$ cat src/rtl/des_round_engine.sv
// DES round engine: iterative Feistel datapath, RPC rounds per clock.
// One block in flight; valid/ready on both the input and output sides.
module des_round_engine #(
  parameter int ROUNDS = 16,
  parameter int RPC    = 1
) (
  input  logic        clk,
  input  logic        rst,
  input  logic        in_valid,
  output logic        in_ready,
  input  logic        mode,
  input  logic [1:64] data_in,
  input  logic [1:64] key_in,
  output logic        out_valid,
  input  logic        out_ready,
  output logic [1:64] data_out,
  output logic        busy
);

  if (ROUNDS < 1 || ROUNDS > 16) begin : g_bad_rounds
    $error("des_round_engine: ROUNDS must be 1..16");
  end
  if (!(RPC == 1 || RPC == 2 || RPC == 4) ||
      (ROUNDS % RPC) != 0) begin : g_bad_rpc
    $error("des_round_engine: RPC must be 1/2/4 and divide ROUNDS");
  end

  localparam int IP_T [64] = '{
    58, 50, 42, 34, 26, 18, 10, 2,
    60, 52, 44, 36, 28, 20, 12, 4,
    62, 54, 46, 38, 30, 22, 14, 6,
    64, 56, 48, 40, 32, 24, 16, 8,
    57, 49, 41, 33, 25, 17,  9, 1,
    59, 51, 43, 35, 27, 19, 11, 3,
    61, 53, 45, 37, 29, 21, 13, 5,
    63, 55, 47, 39, 31, 23, 15, 7
  };

  localparam int FP_T [64] = '{
    40, 8, 48, 16, 56, 24, 64, 32,
    39, 7, 47, 15, 55, 23, 63, 31,
    38, 6, 46, 14, 54, 22, 62, 30,
    37, 5, 45, 13, 53, 21, 61, 29,
    36, 4, 44, 12, 52, 20, 60, 28,
    35, 3, 43, 11, 51, 19, 59, 27,
    34, 2, 42, 10, 50, 18, 58, 26,
    33, 1, 41,  9, 49, 17, 57, 25
  };

  localparam int E_T [48] = '{
    32,  1,  2,  3,  4,  5,
     4,  5,  6,  7,  8,  9,
     8,  9, 10, 11, 12, 13,
    12, 13, 14, 15, 16, 17,
    16, 17, 18, 19, 20, 21,
    20, 21, 22, 23, 24, 25,
    24, 25, 26, 27, 28, 29,
    28, 29, 30, 31, 32,  1
  };

  localparam int P_T [32] = '{
    16,  7, 20, 21, 29, 12, 28, 17,
     1, 15, 23, 26,  5, 18, 31, 10,
     2,  8, 24, 14, 32, 27,  3,  9,
    19, 13, 30,  6, 22, 11,  4, 25
  };

  localparam int PC1_T [56] = '{
    57, 49, 41, 33, 25, 17,  9,
     1, 58, 50, 42, 34, 26, 18,
    10,  2, 59, 51, 43, 35, 27,
    19, 11,  3, 60, 52, 44, 36,
    63, 55, 47, 39, 31, 23, 15,
     7, 62, 54, 46, 38, 30, 22,
    14,  6, 61, 53, 45, 37, 29,
    21, 13,  5, 28, 20, 12,  4
  };

  localparam int PC2_T [48] = '{
    14, 17, 11, 24,  1,  5,
     3, 28, 15,  6, 21, 10,
    23, 19, 12,  4, 26,  8,
    16,  7, 27, 20, 13,  2,
    41, 52, 31, 37, 47, 55,
    30, 40, 51, 45, 33, 48,
    44, 49, 39, 56, 34, 53,
    46, 42, 50, 36, 29, 32
  };

  // Cumulative left-rotation per round, so any subkey is one rotate away.
  localparam logic [0:15][4:0] CSH = {
    5'd1,  5'd2,  5'd4,  5'd6,
    5'd8,  5'd10, 5'd12, 5'd14,
    5'd15, 5'd17, 5'd19, 5'd21,
    5'd23, 5'd25, 5'd27, 5'd28
  };

  // S1..S8, each 64 nibbles in row-major order (row = b1b6, col = b2..b5).
  localparam logic [0:7][0:63][3:0] SBOX = {
    256'hE4D12FB83A6C5907_0F74E2D1A6CB9538_41E8D62BFC973A50_FC8249175B3EA06D,
    256'hF18E6B34972DC05A_3D47F28EC01A69B5_0E7BA4D158C6932F_D8A13F42B67C05E9,
    256'hA09E63F51DC7B428_D709346A285ECBF1_D6498F30B12C5AE7_1AD069874FE3B52C,
    256'h7DE3069A1285BC4F_D8B56F03472C1AE9_A690CB7DF13E5284_3F06A1D8945BC72E,
    256'h2C417AB6853FD0E9_EB2C47D150FA3986_421BAD78F9C5630E_B8C71E2D6F09A453,
    256'hC1AF92680D34E75B_AF427C9561DE0B38_9EF528C3704A1DB6_432C95FABE17608D,
    256'h4B2EF08D3C975A61_D0B7491AE35C2F86_14BDC37EAF680592_6BD814A7950FE23C,
    256'hD2846FB1A93E50C7_1FD8A374C56B0E92_7B419CE206ADF358_21E74A8DFC90356B
  };

  function automatic logic [63:0] ip(input logic [63:0] x);
    logic [63:0] y;
    for (int i = 0; i < 64; i++) y[63-i] = x[64-IP_T[i]];
    return y;
  endfunction

  function automatic logic [63:0] fp(input logic [63:0] x);
    logic [63:0] y;
    for (int i = 0; i < 64; i++) y[63-i] = x[64-FP_T[i]];
    return y;
  endfunction

  function automatic logic [55:0] pc1(input logic [63:0] x);
    logic [55:0] y;
    for (int i = 0; i < 56; i++) y[55-i] = x[64-PC1_T[i]];
    return y;
  endfunction

  function automatic logic [47:0] pc2(input logic [55:0] x);
    logic [47:0] y;
    for (int i = 0; i < 48; i++) y[47-i] = x[56-PC2_T[i]];
    return y;
  endfunction

  function automatic logic [47:0] expand(input logic [31:0] x);
    logic [47:0] y;
    for (int i = 0; i < 48; i++) y[47-i] = x[32-E_T[i]];
    return y;
  endfunction

  function automatic logic [31:0] pperm(input logic [31:0] x);
    logic [31:0] y;
    for (int i = 0; i < 32; i++) y[31-i] = x[32-P_T[i]];
    return y;
  endfunction

  function automatic logic [31:0] sbox(input logic [47:0] x);
    logic [31:0] y;
    logic [5:0]  b;
    for (int i = 0; i < 8; i++) begin
      b = x[47-6*i -: 6];
      y[31-4*i -: 4] = SBOX[i][{b[5], b[0], b[4:1]}];
    end
    return y;
  endfunction

  function automatic logic [27:0] rotl28(
    input logic [27:0] x,
    input logic [4:0]  n
  );
    logic [55:0] t;
    t = {x, x} << n;
    return t[55:28];
  endfunction

  function automatic logic [47:0] subkey(
    input logic [27:0] c,
    input logic [27:0] d,
    input logic [4:0]  kr
  );
    logic [3:0] ki;
    logic [4:0] sh;
    ki = 4'(kr - 5'd1);
    sh = CSH[ki];
    return pc2({rotl28(c, sh), rotl28(d, sh)});
  endfunction

  function automatic logic [31:0] feistel(
    input logic [31:0] r,
    input logic [47:0] k
  );
    return pperm(sbox(expand(r) ^ k));
  endfunction

  typedef enum logic [1:0] {
    IDLE = 2'd0,
    RUN  = 2'd1,
    DONE = 2'd2
  } state_t;

  state_t      st, st_n;
  logic [31:0] l_q, r_q;
  logic [27:0] c_q, d_q;
  logic        mode_q;
  logic [4:0]  cnt_q;
  logic [63:0] dout_q;
  logic        ov_q;

  logic        accept, step, take, last;
  logic [31:0] l_n, r_n, tmp;
  logic [4:0]  rnd, kr;

  assign accept = (st == IDLE) && in_valid;
  assign step   = (st == RUN);
  assign take   = (st == DONE) && out_ready;
  assign last   = (cnt_q == 5'(ROUNDS - RPC));

  always_ff @(posedge clk) begin
    if (rst) st <= IDLE;
    else     st <= st_n;
  end

  always_comb begin
    st_n = st;
    unique case (st)
      IDLE:    if (in_valid)  st_n = RUN;
      RUN:     if (last)      st_n = DONE;
      DONE:    if (out_ready) st_n = IDLE;
      default: st_n = IDLE;
    endcase
  end

  always_comb begin
    in_ready = (st == IDLE);
    busy     = (st != IDLE);
  end

  // Decrypt walks the same schedule backwards: round r uses K(ROUNDS+1-r).
  always_comb begin
    l_n = l_q;
    r_n = r_q;
    tmp = '0;
    rnd = '0;
    kr  = '0;
    for (int j = 0; j < RPC; j++) begin
      rnd = cnt_q + 5'(j + 1);
      kr  = mode_q ? 5'(ROUNDS + 1) - rnd : rnd;
      tmp = r_n;
      r_n = l_n ^ feistel(r_n, subkey(c_q, d_q, kr));
      l_n = tmp;
    end
  end

  always_ff @(posedge clk) begin
    if (rst) begin
      l_q    <= '0;
      r_q    <= '0;
      c_q    <= '0;
      d_q    <= '0;
      mode_q <= 1'b0;
      cnt_q  <= '0;
      dout_q <= '0;
      ov_q   <= 1'b0;
    end else begin
      unique case (1'b1)
        accept: begin
          {l_q, r_q} <= ip(data_in);
          {c_q, d_q} <= pc1(key_in);
          mode_q     <= mode;
          cnt_q      <= '0;
        end
        step: begin
          l_q   <= l_n;
          r_q   <= r_n;
          cnt_q <= cnt_q + 5'(RPC);
          if (last) begin
            dout_q <= fp({r_n, l_n});
            ov_q   <= 1'b1;
          end
        end
        take: ov_q <= 1'b0;
        default: ;
      endcase
    end
  end

  assign data_out  = dout_q;
  assign out_valid = ov_q;

endmodule

$ cat config.mk
export PLATFORM = asap7
export DESIGN_NAME = des_round_engine
export DESIGN_NICKNAME = d
export VERILOG_FILES = /design/src/rtl/des_round_engine.sv
export SDC_FILE = /design/constraint.sdc
export NUM_CORES = 1
export LEC_CHECK = 0
export BUFFER_PORTS_ARGS = -buffer_cell BUFx2_ASAP7_75t_R
export CORE_UTILIZATION = 25
export CORNER = WC
export CTS_CLUSTER_DIAMETER = 50
export DETAILED_ROUTE_END_ITERATION = 8
export PLACE_DENSITY_LB_ADDON = 0.3
export SYNTH_ARGS = -nofsm -noshare
export SYNTH_HDL_FRONTEND = slang
export SYNTH_SLANG_ARGS = --single-unit
$ cat constraint.sdc
# times in ps, capacitances in fF
create_clock -name clk -period 1000 [get_ports clk]
set_clock_uncertainty 15 [all_clocks]
set_input_delay 200 -clock clk [delete_from_list [all_inputs] [get_ports clk]]
set_output_delay 200 -clock clk [all_outputs]
set_load 5 [all_outputs]
### Word-level counts from Yosys, hierarchy flattened

Memory sizes are Yosys's and may differ from the RTL's.
Index checks and enable logic that the tools add are counted.

* add/sub/neg operators: 3
* multiply operators: 0
* div/mod/pow operators: 0
* $lt $le $gt $ge: 9
* equality and inequality tests: 6
* shift operators: 2
* muxes and demuxes: 28
* bitwise logic cells: 11
* reductions and logical operators: 9

Operators by type and width (number)
* 32-bit case mux with 2 select lines: 2
* 56-bit by 5-bit << shifter with 56-bit output: 2
* 4-bit two-way mux: 17
* 7-bit greater-or-equal comparator, second input constant: 8
* 6-bit NOT with 7-bit output: 8
* 48-bit bitwise XOR: 1
* 32-bit bitwise XOR: 1
* 5-bit two-way mux: 2
* 5-bit case mux with 2 select lines: 1
* 2-bit two-way mux: 3
* 2-bit case mux with 3 select lines: 1
* 2-bit nonzero test: 3
* 5-bit by 1-bit adder with 5-bit output, second input constant: 1
* 5-bit by 4-bit equality test with 1-bit output, second input constant: 1
* 5-bit greater-or-equal comparator, second input constant: 1
* 4-bit NOT with 5-bit output: 1
* 2-bit != test, second input constant: 2
* 2-bit AND reduction: 2
* 1-bit by 4-bit subtractor with 4-bit output, first input constant: 1
* 4-bit by 1-bit subtractor with 4-bit output, second input constant: 1
* 3-bit AND reduction: 1
* 2-bit by 1-bit equality test with 1-bit output, second input constant: 1
* 2-bit equality test, second input constant: 1
* 1-bit logical AND: 2
* other kinds (4): 4

* register bits: 193
* bits in latches: 0
* memory bits (writable): 0
* memory bits (read-only): 2128
* input bits: 133
* output and inout bits: 67
* memories: 9

Memory list
* (name not given): depth 64, bits a word 4, rd ports 1, clocked after memory_dff 0, write ports 0, RTL line 151 `y[31-4*i -: 4] = SBOX[i][{b[5], b[0], b[4:1]}];`
* (name not given): depth 64, bits a word 4, rd ports 1, clocked after memory_dff 0, write ports 0, RTL line 151
* (name not given): depth 64, bits a word 4, rd ports 1, clocked after memory_dff 0, write ports 0, RTL line 151
* (name not given): depth 64, bits a word 4, rd ports 1, clocked after memory_dff 0, write ports 0, RTL line 151
* (name not given): depth 64, bits a word 4, rd ports 1, clocked after memory_dff 0, write ports 0, RTL line 151
* (name not given): depth 64, bits a word 4, rd ports 1, clocked after memory_dff 0, write ports 0, RTL line 151
* 3 more memories

### Depth between registers and ports, before layout

Gate-level depths: netlist of the first run.

* word-level depth: 16
* mapped depth: 22
* gate-level depth less buffers: 15

### Least setup slack after synthesis of the first run

Ideal clock, no wire load.

* kind: flip-flop to flip-flop
* start point: reg cnt_q[1]
* end point: reg dout_q[48], in the netlist data_out[16]
* setup time: 7.9 ps
* arrival: 967.7 ps
* data required time: 977.1 ps
* setup slack: 9.3 ps
* cell stages (with the launch flop): 20
* path buffers: 4
* cell sequence: DFFHQNx1 -> INVx1 -> OA21x2 -> OA21x2 -> XNOR2x1 -> BUFx3 -> AND2x2 -> BUFx2 -> BUFx2 -> AO22x2 -> OA21x2 -> OR4x1 -> OA211x2 -> AO21x1 -> AO32x1 -> OR4x1 -> OA211x2 -> OR3x1 -> OA211x2 -> BUFx6f

* cells in the longest elaborated chain, start to end: 15
* elaborated cells between the ends (all ways): 17
* classes of those cells: 3 x add/sub; 1 x eq/ne; 1 x shift; 5 x mux; 4 x bitwise; 1 x reduce/logical; 2 x memory

Ends and longest elaborated chain
* start, declared: RTL line 194 `logic [4:0] cnt_q;`
* start signal, assigned: RTL line 264 `cnt_q <= cnt_q + 5'(RPC);`
* 5-bit by 1-bit adder with 5-bit output
* 1-bit by 4-bit subtractor with 4-bit output: RTL line 236 `kr = mode_q ? 5'(ROUNDS + 1) - rnd : rnd;`
* 4-bit two-way mux: RTL line 236
* 4-bit by 1-bit subtractor with 4-bit output: RTL line 172 `ki = 4'(kr - 5'd1);`
* 4-bit NOT with 5-bit output (implied by the code): RTL line 173 `sh = CSH[ki];`
* memory 16 x 5 bit
* 5-bit two-way mux (implied by the code) (2 in a row): RTL line 173
* 56-bit by 5-bit << shifter with 56-bit output: RTL line 161 `t = {x, x} << n;`
* 48-bit bitwise XOR: RTL line 181 `return pperm(sbox(expand(r) ^ k));`
* 6-bit NOT with 7-bit output (implied by the code): RTL line 151
* memory 64 x 4 bit
* 4-bit two-way mux (implied by the code) (2 in a row): RTL line 151
* 32-bit bitwise XOR: RTL line 238 `r_n = l_n ^ feistel(r_n, subkey(c_q, d_q, kr));`
* end signal, assigned: RTL line 266 `dout_q <= fp({r_n, l_n});`
* end, declared: RTL line 195 `logic [63:0] dout_q;`

Several ways; a longest one is shown, not always the timed one. The select of a mux whose other input is x is not followed.
A chain may end at the register's enable or synchronous reset.

### Worst setup path after layout of the first run

* start point: reg cnt_q[2]
* end point: reg dout_q[48], in the netlist data_out[16]

The elaborated chain is that of the path after synthesis.

==> flow_summary_export.csv, run 1 <==
group,metric,value,unit
hold_path,timing.hold.worst_path_depth,1,
synthesis,synth_flop_cell,"DFFHQNx1_ASAP7_75t_R",
critical_path,end_kind,"flip-flop",
synthesis,post_synth_most_frequent_cells,"BUFx2_ASAP7_75t_R (325), NAND2x1_ASAP7_75t_R (240), AO21x1_ASAP7_75t_R (239)",
timing,setup-violations-final,14,
place,detailedPlacementHpwl,8399,um
synthesis,synth.most_common_cell,"BUFx2_ASAP7_75t_R",
clock_tree,number_of_sinks_handled_by_clock_tree_synthesis,193,
global_routing,vias_in_the_first_global_route,24812,
hold_path,worst_hold_startpoint,"l_q[24]",
timing,grt_setup_unrepaired,"yes",
cells_and_area,antenna_cells_inserted,0,
clock_tree,cts_hold_repair.buffers,0,
clock_tree,path_clk_slew,26,ps
routing,routed_vias_inst,8.127,
cells_and_area,final_standard_cell_utilization_of_the_core,29.61,%
critical_path,critical_path.reg2reg.endpoint,"data_out[16]",
clock_tree,clockBufferDepth,2,
global_routing,grt_util_all_layers,8.516,%
floorplanning,die-width,37.85,um
floorplanning,fp.coreArea,1276,sq um
timing,timing.max_slew.rel_slack,24.25,%
critical_path,timing.reg2reg.worst_path_depth,18,
clock_tree,cts-root-buf,"BUFx8_ASAP7_75t_R",
cells_and_area,final_net_count,3431,
pwr,vdd_ir_drop_max,0.001670,V
routing,routed_wire_length_per_instance,2.919,um
routing,num_vias,29600,
cells_and_area,stdcell_count,3642,
critical_path,max_stage_delay,106,ps
routing,wl_m4,1223,um
cells_and_area,signed_area_change_from_the_synthesized_netlist_to_the_final_layout,17.60,%
synthesis,post_synth_num_cell_types,46,
routing,drt_pre_antenna_iters,5,
status,outcome,"complete, but fails checks",
critical_path,worstPathArrival,1110,ps
critical_path,cp_launch_point,"cnt_q[2]",
place,dp.cells,3579,
critical_path,cp-start-kind,"flip-flop",
timing,clock.fmax,986.8,MHz
synthesis,ys.warnings.count,1,
synthesis,synth_sequential_area_ratio,17.52,%
routing,m2Wirelength,4870,um
routing,totalWireLength,10630,um
timing,finalHoldViolations,0,
critical_path,path_buf_inv,3,
timing,final.setup.worst_slack,-13.39,ps
clock_tree,htree_levels,4,
critical_path,critical_path.cell_chain,"OR2x6 -> AOI211x1 -> AOI211x1 -> BUFx6f -> BUFx6f -> AND3x1 -> OR4x1 -> BUFx3 -> AO22x2 -> OA21x2 -> OR4x1 -> OA211x2 -> AO21x1 -> AO32x1 -> OR4x1 -> OA211x2 -> OR3x1 -> OA211x2",
synthesis,postSynth.asyncResetShare,0,%
floorplanning,floorplan.initialDensity,25.18,%
routing,routed_length_on_m3,4439,um
critical_path,timing.critical_path.depth,18,
timing,timing.setup.tns,-79.43,ps
routing,ant_nets,0,
critical_path,timing.rr.start,"cnt_q[2]",
synthesis,mappedNetlistArea,321.3,sq um
hold_path,holdCritPathClass,"reg -> reg",
synthesis,syn_inst,2866,
critical_path,worstSetupPathType,"reg -> reg",
job,cap_viol_max_count,0,
synthesis,number_of_flip_flops_and_latches_in_the_synthesized_netlist,193,
pwr,pwr_density,4529,nW/um^2
place,pre_cts_ws,-20.02,ps
routing,drc,0,
floorplanning,fp.dieH,37.85,um
critical_path,critical-path-top-delay-family,"compound AO/OA/AOI/OAI gates",
pwr,reported_leakage_power,4.572,uW
floorplanning,die-area,1433,sq um
clock_tree,cts-buffers-inserted,17,
timing,final_min_period_over_clock_period,101.3,%
floorplanning,std_cell_rows,132,
synthesis,post_synth_main_area_contributors,"DFFHQNx1_ASAP7_75t_R (18%), BUFx2_ASAP7_75t_R (7.4%), NAND2x1_ASAP7_75t_R (6.5%), AO21x1_ASAP7_75t_R (6.5%), OA211x2_ASAP7_75t_R (6.5%)",
timing,final_period_minus_worst_setup_slack,1013,ps
critical_path,critPathSlowestCell,"DFFHQNx1_ASAP7_75t_R",
timing,hold_slack_final,66.64,ps
critical_path,path_max_fanout,16,
global_routing,grt_max_degree,87,
timing,tightest_slew,242.4,ps
cells_and_area,final_layout_size_suffix_gt1_share,45.39,%
synthesis,syn_nets,2999,
critical_path,critical_path.endpoint,"data_out[16]",
synthesis,yosys.area.top_type,"DFFHQNx1_ASAP7_75t_R",
clock_tree,tritoncts,"done",
floorplanning,pin_count,200,
critical_path,crit_required,1096,ps
place,routabilityCongestion,0.5926,
critical_path,reg2reg_slack,-13,ps
synthesis,syn_avg_cell_area,0.1121,sq um
routing,dr_iter_0_viols,675,
global_routing,grt_overflow_total,0,
global_routing,grt_first_pass_wirelength,15180,um
clock_tree,insertion_delay,130,ps
timing,report.final.slew_viol_count,0,
place,place.port_buffers,191,
status,violations,"setup timing",
synthesis,netlist.area_leader.share,17.52,%
## flip-flops by register name, indices dropped and copies added (netlist names)
signal	cells
l_q	32
data_out	64
d_q	28
l_n	32
mode_q	1
st	2
c_q	28
out_valid	1
cnt_q	5
## power by group
part / leakage, uW / internal [uW] / switching, uW / total (uW)
Clock: 0.150 / 102 / 89.5 / 192
Combinational: 3.90 / 668 / 621 / 1290
Sequential: 0.521 / 201 / 25.2 / 227
Total: 4.57 / 971 / 736 / 1710
## cell families (layout without fill, tap and decap cells)
group                      Yosys count  count (layout)  share of synthesized area [%]
AOI/OAI and AO/OA                  999             999                          35.79
xor gates and xnor gates            78              81                          3.930
adders and majority gates            5               5                         0.2042
buffers and inverters              496             937                          10.40
DFF                                193             193                          17.52
and+or+nand+nor                   1095            1096                          32.17
## stage by stage
stage | cell area [sq um] | total power [uW]
6_report | 377.8 | 1711
5_1_grt | 377.8 | 1775
4_1_cts | 374.6 | 1691
3_5_place_dp | 364.5 | 1493
3_3_place_gp | 364.5 | 1492
2_1_floorplan | 321.3 | 1168
## layer usage
metal	share of wire (%)	vias to the layer above	global-route usage, %
M1	-	11275	-
M2	46	16475	23.17
M3	42	1760	14.52
M4	12	88	3.261
M5	0.91	2	0.8895
M6	0	0	0
M7	0	-	0
## worst register-to-register path: stages (launching register included)
cell and delay (ps):
DFFHQNx1_ASAP7_75t_R 106, OR2x6_ASAP7_75t_R 57, AOI211x1_ASAP7_75t_R 34, AOI211x1_ASAP7_75t_R 31, BUFx6f_ASAP7_75t_R 44, BUFx6f_ASAP7_75t_R 44
AND3x1_ASAP7_75t_R 32, OR4x1_ASAP7_75t_R 71, BUFx3_ASAP7_75t_R 41, AO22x2_ASAP7_75t_R 47, OA21x2_ASAP7_75t_R 39, OR4x1_ASAP7_75t_R 72
OA211x2_ASAP7_75t_R 66, AO21x1_ASAP7_75t_R 37, AO32x1_ASAP7_75t_R 52, OR4x1_ASAP7_75t_R 58, OA211x2_ASAP7_75t_R 57, OR3x1_ASAP7_75t_R 48
OA211x2_ASAP7_75t_R 57
## cell usage in the layout (no fill, tap or decap), types with 25 or more instances in the layout
| cell type | netlist | layout |
|---|---|---|
| AOI211x1_ASAP7_75t_R | 45 | 45 |
| DFFHQNx1_ASAP7_75t_R | 193 | 193 |
| AOI21x1_ASAP7_75t_R | 61 | 61 |
| NOR2x1_ASAP7_75t_R | 99 | 98 |
| AO32x1_ASAP7_75t_R | 33 | 30 |
| OR2x2_ASAP7_75t_R | 36 | 36 |
| AOI22x1_ASAP7_75t_R | 25 | 25 |
| OA211x2_ASAP7_75t_R | 178 | 178 |
| AND3x1_ASAP7_75t_R | 192 | 192 |
| OR3x1_ASAP7_75t_R | 130 | 130 |
| AO21x1_ASAP7_75t_R | 239 | 238 |
| AND2x2_ASAP7_75t_R | 145 | 144 |
| NAND2x1_ASAP7_75t_R | 240 | 239 |
| NAND3x1_ASAP7_75t_R | 28 | 27 |
| BUFx6f_ASAP7_75t_R | 9 | 78 |
| AND4x1_ASAP7_75t_R | 76 | 67 |
| BUFx2_ASAP7_75t_R | 325 | 574 |
| INVx1_ASAP7_75t_R | 134 | 133 |
| AO221x1_ASAP7_75t_R | 38 | 37 |
| XNOR2x2_ASAP7_75t_R | 60 | 60 |
| OA21x2_ASAP7_75t_R | 193 | 193 |
| BUFx3_ASAP7_75t_R | 25 | 111 |
| NOR3x1_ASAP7_75t_R | 33 | 33 |
| OR4x1_ASAP7_75t_R | 98 | 91 |
| OAI21x1_ASAP7_75t_R | 80 | 80 |
| AO22x1_ASAP7_75t_R | 60 | 51 |
## worst min path at each step
stage                         to
floorplan                l_q[24]
global placement         l_q[30]
detailed placement       l_q[30]
CTS                 data_out[24]
global route             l_q[30]
finish                   l_q[24]
## layout make-up
class                   count  area (sq um)
clock inverters            12         3.353
clock buffers              20         5.613
fillers                  6036         898.1
multi-input cells        2181         233.0
repair buffers            771         64.04
flip-flops and latches    193         56.28
inverters                 134         5.905
well taps                 331         9.652
## what timing repair did
action,CTS,global route
pin swaps,9,22
resized for setup,15,49
endpoints found under the hold margin,0,0
gates cloned,2,2
setup buffers,6,21
setup endpoints to repair,23,64
No activity file was read; power rests on OpenSTA's default activity.
==> run 2, diff against run 1 <==
- ABC_CLOCK_PERIOD_IN_PS: default -> 850
- CTS_CLUSTER_SIZE: default -> 24
- clock period: 1000 -> 850 ps (I/O delays scaled with it)
==> flow_summary_export.csv, run 2 (synthesized netlist as in run 1, its figures left out) <==
group,metric,value,unit
floorplanning,floorplan.initialDensity,25.18,%
routing,dr_iter_0_viols,678,
floorplanning,fp.coreArea,1276,sq um
routing,drc,0,
status,outcome,"complete, but fails checks",
routing,routed_length_on_m3,4585,um
cells_and_area,final_layout_size_suffix_gt1_share,49.07,%
timing,final_period_minus_worst_setup_slack,983.4,ps
routing,top_layer,"M5",
place,place.port_buffers,191,
global_routing,grt_overflow_total,0,
floorplanning,die-width,37.85,um
routing,totalWireLength,10800,um
cells_and_area,final_net_count,3601,
routing,drt_pre_antenna_iters,4,
global_routing,grt_first_pass_wirelength,15660,um
pwr,pwr_density,5301,nW/um^2
pwr,vdd_ir_drop_max,0.001728,V
timing,report.final.slew_viol_count,0,
clock_tree,path_clk_slew,25,ps
place,detailedPlacementHpwl,8479,um
clock_tree,cts_hold_repair.buffers,0,
timing,final.setup.worst_slack,-133.4,ps
critical_path,cp_launch_point,"cnt_q[2]",
critical_path,critical_path.endpoint,"l_n[5]",
cells_and_area,antenna_cells_inserted,0,
pwr,design_power_total,2109,uW
clock_tree,tritoncts,"done",
clock_tree,cts-root-buf,"BUFx8_ASAP7_75t_R",
routing,ant_nets,0,
critical_path,reg2reg_slack,-133,ps
cells_and_area,final_common_cell,"BUFx2_ASAP7_75t_R",
critical_path,crit_required,927,ps
cells_and_area,signed_area_change_from_the_synthesized_netlist_to_the_final_layout,23.83,%
cells_and_area,largest_register_ff_count,64,
routing,num_vias,30314,
critical_path,timing.rr.start,"cnt_q[2]",
critical_path,timing.reg2reg.worst_path_depth,20,
timing,setup-violations-final,64,
floorplanning,pin_count,200,
timing,timing.max_slew.rel_slack,11.41,%
critical_path,worstPathArrival,1060,ps
routing,routed_wire_length_per_instance,2.833,um
status,violations,"setup timing",
clock_tree,insertion_delay,129,ps
pwr,reported_leakage_power,4.983,uW
global_routing,grt_util_all_layers,8.734,%
clock_tree,clockBufferDepth,2,
critical_path,critical_path.reg2reg.endpoint,"l_n[5]",
timing,clock.fmax,1017,MHz
global_routing,vias_in_the_first_global_route,25934,
routing,routed_vias_inst,7.952,
critical_path,cp-start-kind,"flip-flop",
floorplanning,fp.dieH,37.85,um
floorplanning,die-area,1433,sq um
critical_path,worstSetupPathType,"reg -> reg",
timing,grt_setup_unrepaired,"yes",
timing,tightest_slew,283.5,ps
routing,m2Wirelength,4941,um
floorplanning,std_cell_rows,132,
clock_tree,number_of_sinks_handled_by_clock_tree_synthesis,193,
clock_tree,htree_levels,4,
timing,timing.setup.tns,-7420,ps
cells_and_area,final_cell_mix,"BUFx2_ASAP7_75t_R (657), AO21x1_ASAP7_75t_R (234), NAND2x1_ASAP7_75t_R (231)",
place,routabilityCongestion,0.5988,
timing,final_min_period_over_clock_period,115.7,%
clock_tree,cts-buffers-inserted,17,
critical_path,end_kind,"flip-flop",
job,cap_viol_max_count,0,
global_routing,grt_max_degree,85,
routing,wl_m4,1137,um
timing,finalHoldViolations,0,
hold_path,holdCritPathClass,"reg -> reg",
critical_path,path_max_fanout,8,
==> run 2: cell count changes in the layout (fill, tap and decap cells not counted), moves of 4 or more <==
cell | previous run | this run
AO22x2_ASAP7_75t_R | 16 | 34
BUFx2_ASAP7_75t_R | 574 | 657
AND2x2_ASAP7_75t_R | 144 | 133
AO22x1_ASAP7_75t_R | 51 | 33
AND2x4_ASAP7_75t_R | 1 | 12
AO21x2_ASAP7_75t_R | 1 | 5
AO21x1_ASAP7_75t_R | 238 | 234
NOR2x2_ASAP7_75t_R | 1 | 8
NAND2x2_ASAP7_75t_R | 1 | 9
BUFx6f_ASAP7_75t_R | 78 | 110
NAND2x1_ASAP7_75t_R | 239 | 231
NOR2x1_ASAP7_75t_R | 98 | 91
BUFx3_ASAP7_75t_R | 111 | 149
BUFx12f_ASAP7_75t_R | 1 | 8
==> run 2: final cells by class <==
class,instances,area (sq um)
clock inverter,12,3.835
sequential,193,56.28
inverter,134,5.934
tap,331,9.652
timing repair buffer,937,80.70
clock buffer,20,5.934
multi-input combinational,2185,235.5
fill,6064,878.1
==> run 2: where the power goes <==
group | switching (uW) | internal, uW | total (uW) | leakage (uW)
registers | 27.3 | 236 | 264 | 0.521
clock network | 106 | 129 | 235 | 0.161
logic | 759 | 847 | 1610 | 4.30
total | 892 | 1210 | 2110 | 4.98
==> run 2: critical path, cell delays in order (launching register included) <==
cell                  delay, ps
DFFHQNx1_ASAP7_75t_R         94
OR2x6_ASAP7_75t_R            51
AOI211x1_ASAP7_75t_R         34
AO211x2_ASAP7_75t_R          72
BUFx6f_ASAP7_75t_R           41
BUFx6f_ASAP7_75t_R           26
NOR2x2_ASAP7_75t_R           13
OR3x2_ASAP7_75t_R            68
BUFx3_ASAP7_75t_R            37
AO22x2_ASAP7_75t_R           47
BUFx6f_ASAP7_75t_R           30
OA21x2_ASAP7_75t_R           35
OR4x1_ASAP7_75t_R            62
BUFx6f_ASAP7_75t_R           37
OR2x2_ASAP7_75t_R            41
OA211x2_ASAP7_75t_R          52
AO21x1_ASAP7_75t_R           38
AOI22x1_ASAP7_75t_R          20
OA211x2_ASAP7_75t_R          44
XNOR2x2_ASAP7_75t_R          61
AOI211x1_ASAP7_75t_R         23
==> run 2: worst min path at each step <==
stage | slack (ps) | start | cells after the start | to
after floorplan | 64 | l_q[24] | 1 | l_q[24]
after global placement | 66 | l_q[24] | 1 | l_q[24]
after detailed placement | 67 | l_q[21] | 1 | l_q[21]
after CTS | 67 | l_q[30] | 1 | l_q[30]
after global routing | 62 | out_ready | 3 | st[1]
final | 66 | l_q[30] | 1 | l_q[30]
==> run 2: timing repair <==
item | in CTS | in global routing
setup endpoints to repair | 64 | 64
setup buffers | 49 | 20
resized for setup | 112 | 46
cloned | 15 | 3
pin swaps | 80 | 41
endpoints found under the hold margin | 0 | 0
==> run 2: through the flow <==
stage	instances	cell area [sq um]	utilization, %	hold WS (ps)	setup WS, ps
final	3812	397.9	31.18	65.56	-133.4
after floorplan	2866	324.8	-	63.71	-134.4
after global routing	3812	397.9	31.18	61.71	-160.9
after detailed placement	3693	375.3	29.42	66.50	-137.7
after CTS	3789	394.4	30.91	66.85	-128.8
after global placement	3693	375.3	29.42	65.55	-137.5
==> run 2: per-layer routing <==
layer	global-route usage, %	vias up
M1	-	11614
M2	23.77	16885
M3	15.14	1736
M4	2.886	79
M5	1.050	0
M6	0	0
M7	0	-
==> run 3, diff against run 2 <==
- CELL_PAD_IN_SITES_DETAIL_PLACEMENT: default -> 0
- CELL_PAD_IN_SITES_GLOBAL_PLACEMENT: default -> 1
- CORE_MARGIN: default -> 2
- SETUP_SLACK_MARGIN: default -> 50.0
==> flow_summary_export.csv, run 3 (synthesized netlist as in run 1, its figures left out) <==
group,metric,value,unit
critical_path,path_max_fanout,15,
floorplanning,std_cell_rows,132,
cells_and_area,fill_count,6188,
critical_path,cp-start-kind,"flip-flop",
critical_path,critical_path.cell_chain,"OR2x6 -> AOI211x1 -> AOI211x1 -> BUFx6f -> BUFx6f -> AND3x1 -> OR4x2 -> AO22x2 -> AO21x1 -> OA21x2 -> XNOR2x2 -> BUFx2 -> AND4x1 -> OR4x1 -> AO222x2 -> OR3x1 -> XNOR2x1 -> OA211x2",
timing,final.setup.worst_slack,-142.8,ps
clock_tree,cts-root-buf,"BUFx8_ASAP7_75t_R",
critical_path,worstPathArrival,1096,ps
floorplanning,die-width,39.85,um
routing,num_vias,29890,
pwr,design_power_total,2077,uW
hold_path,holdCritPathClass,"in -> reg",
hold_path,worst_hold_startpoint,"out_ready",
routing,drc,0,
timing,clock.fmax,1007,MHz
timing,report.final.slew_viol_count,0,
critical_path,max_stage_delay,96,ps
floorplanning,pin_count,200,
timing,setup-violations-final,64,
critical_path,timing.rr.start,"cnt_q[1]",
critical_path,reg2reg_slack,-143,ps
global_routing,vias_in_the_first_global_route,25280,
status,outcome,"complete, but fails checks",
pwr,power.switching,888.7,uW
clock_tree,insertion_delay,137,ps
clock_tree,tritoncts,"done",
floorplanning,floorplan.initialDensity,25.22,%
pwr,reported_leakage_power,4.839,uW
cells_and_area,signed_area_change_from_the_synthesized_netlist_to_the_final_layout,21.29,%
critical_path,critPathSlowestCell,"DFFHQNx1_ASAP7_75t_R",
cells_and_area,final_layout_size_suffix_gt1_share,47.98,%
clock_tree,path_clk_slew,25,ps
pwr,internal_power,1183,uW
timing,tightest_slew,251.2,ps
global_routing,grt_first_pass_wirelength,15920,um
floorplanning,fp.dieH,39.85,um
place,pre_cts_ws,-148.5,ps
floorplanning,die-area,1588,sq um
critical_path,worstSetupPathType,"reg -> reg",
routing,drt_pre_antenna_iters,4,
pwr,clkPwrFrac,11.9,%
cells_and_area,final_common_cell,"BUFx2_ASAP7_75t_R",
place,routabilityCongestion,0.5860,
critical_path,critical_path.reg2reg.endpoint,"l_n[22]",
timing,timing.setup.tns,-7584,ps
timing,hold_slack_final,64.86,ps
place,detailedPlacementHpwl,8873,um
routing,routed_vias_inst,8.013,
place,dp.cells,3664,
critical_path,crit_required,953,ps
floorplanning,fp.coreArea,1274,sq um
routing,ant_nets,0,
timing,grt_setup_unrepaired,"yes",
cells_and_area,largest_register_ff_count,64,
clock_tree,number_of_sinks_handled_by_clock_tree_synthesis,193,
hold_path,timing.hold.worst_path_depth,3,
cells_and_area,final_cell_mix,"BUFx2_ASAP7_75t_R (603), AO21x1_ASAP7_75t_R (236), NAND2x1_ASAP7_75t_R (234)",
clock_tree,clockBufferDepth,2,
cells_and_area,antenna_cells_inserted,0,
pwr,vdd_ir_drop_max,0.001966,V
global_routing,grt_overflow_total,0,
timing,finalHoldViolations,0,
pwr,pwr_density,5329,nW/um^2
pwr,comb_power_share,75.6,%
timing,final_min_period_over_clock_period,116.8,%
pwr,sw_frac_of_total,42.80,%
routing,totalWireLength,11200,um
cells_and_area,stdcell_count,3730,
hold_path,whs_endpoint,"st[1]",
place,place.port_buffers,191,
critical_path,timing.reg2reg.worst_path_depth,18,
timing,timing.max_slew.rel_slack,21.49,%
cells_and_area,final_net_count,3519,
clock_tree,htree_levels,4,
pwr,seqPwrFrac,12.6,%
critical_path,end_kind,"flip-flop",
timing,final_period_minus_worst_setup_slack,992.8,ps
clock_tree,cts_hold_repair.buffers,0,
global_routing,grt_util_all_layers,8.137,%
routing,dr_iter_0_viols,752,
clock_tree,cts-buffers-inserted,17,
global_routing,grt_max_degree,90,
routing,routed_wire_length_per_instance,3.002,um
job,cap_viol_max_count,0,
status,violations,"setup timing",
run 3: cell count changes in the layout (fill, tap and decap cells not counted), moves of 6 or more:
| cell | before | now |
|---|---|---|
| AND2x2_ASAP7_75t_R | 133 | 139 |
| AND2x4_ASAP7_75t_R | 12 | 6 |
| BUFx2_ASAP7_75t_R | 657 | 603 |
| BUFx3_ASAP7_75t_R | 149 | 137 |
| BUFx6f_ASAP7_75t_R | 110 | 98 |
| OR4x1_ASAP7_75t_R | 93 | 82 |
| OR4x2_ASAP7_75t_R | 5 | 16 |
run 3: timing repair:
item                                    in CTS  in global routing
cloned                                       6                  2
endpoints found under the setup margin      64                 64
setup buffers                               16                 10
pin swaps                                   21                 24
gates resized for setup                     78                 40
run 3: power groups by stage:
stage	combinational, uW	sequential, uW	clock [uW]
3_5_place_dp	1520	267	0
2_1_floorplan	1140	259	0
3_3_place_gp	1520	268	0
5_1_grt	1640	262	258
6_report	1570	261	247
4_1_cts	1550	261	250
run 3: metrics by stage:
step                      utilization (%)  cell area [sq um]
after floorplan                         -              324.8
after global placement              29.30              373.3
after detailed placement            29.30              373.3
after CTS                           30.40              387.3
after global routing                30.59              389.7
final                               30.59              389.7
run 3: how the worst max path moves through the flow:
stage | from | end | slack [ps] | depth (start not counted)
after floorplan | cnt_q[1] | l_n[8] | -134 | 18
after global placement | cnt_q[2] | l_n[25] | -150 | 18
after detailed placement | cnt_q[2] | l_n[25] | -149 | 18
after CTS | cnt_q[1] | l_n[30] | -135 | 18
after global routing | cnt_q[1] | data_out[16] | -160 | 18
final | cnt_q[1] | l_n[22] | -143 | 18
run 3: cell type report:
class / instances / area [sq um] / share of cell area [%]
repair buffers: 857 / 73.02 / 18.74
clock buffers: 19 / 5.949 / 1.526
inverters: 134 / 5.934 / 1.523
multi-input cells: 2183 / 234.7 / 60.22
well taps: 331 / 9.652 / 2.477
flip-flops and latches: 193 / 56.28 / 14.44
clock inverters: 13 / 4.184 / 1.074
run 3: worst max-delay path: cells and delay by family, from the launching register on:
| kind | cells | cell delay, ps |
|---|---|---|
| and+or+nand+nor | 6 | 305 |
| DFF | 1 | 96 |
| xor gates and xnor gates | 2 | 99 |
| AOI/OAI and AO/OA | 7 | 330 |
| buffers and inverters | 3 | 128 |
run 3: routing by layer:
layer,wire length [um],global-route usage [%],share of wire (%),vias to the layer above
M7,0,0,0,-
M6,0,0,0,0
M5,92,0.8135,0.82,2
M4,1082,2.749,9.7,83
M3,4788,14.30,43,1541
M2,5234,21.90,47,16812
M1,-,-,-,11452
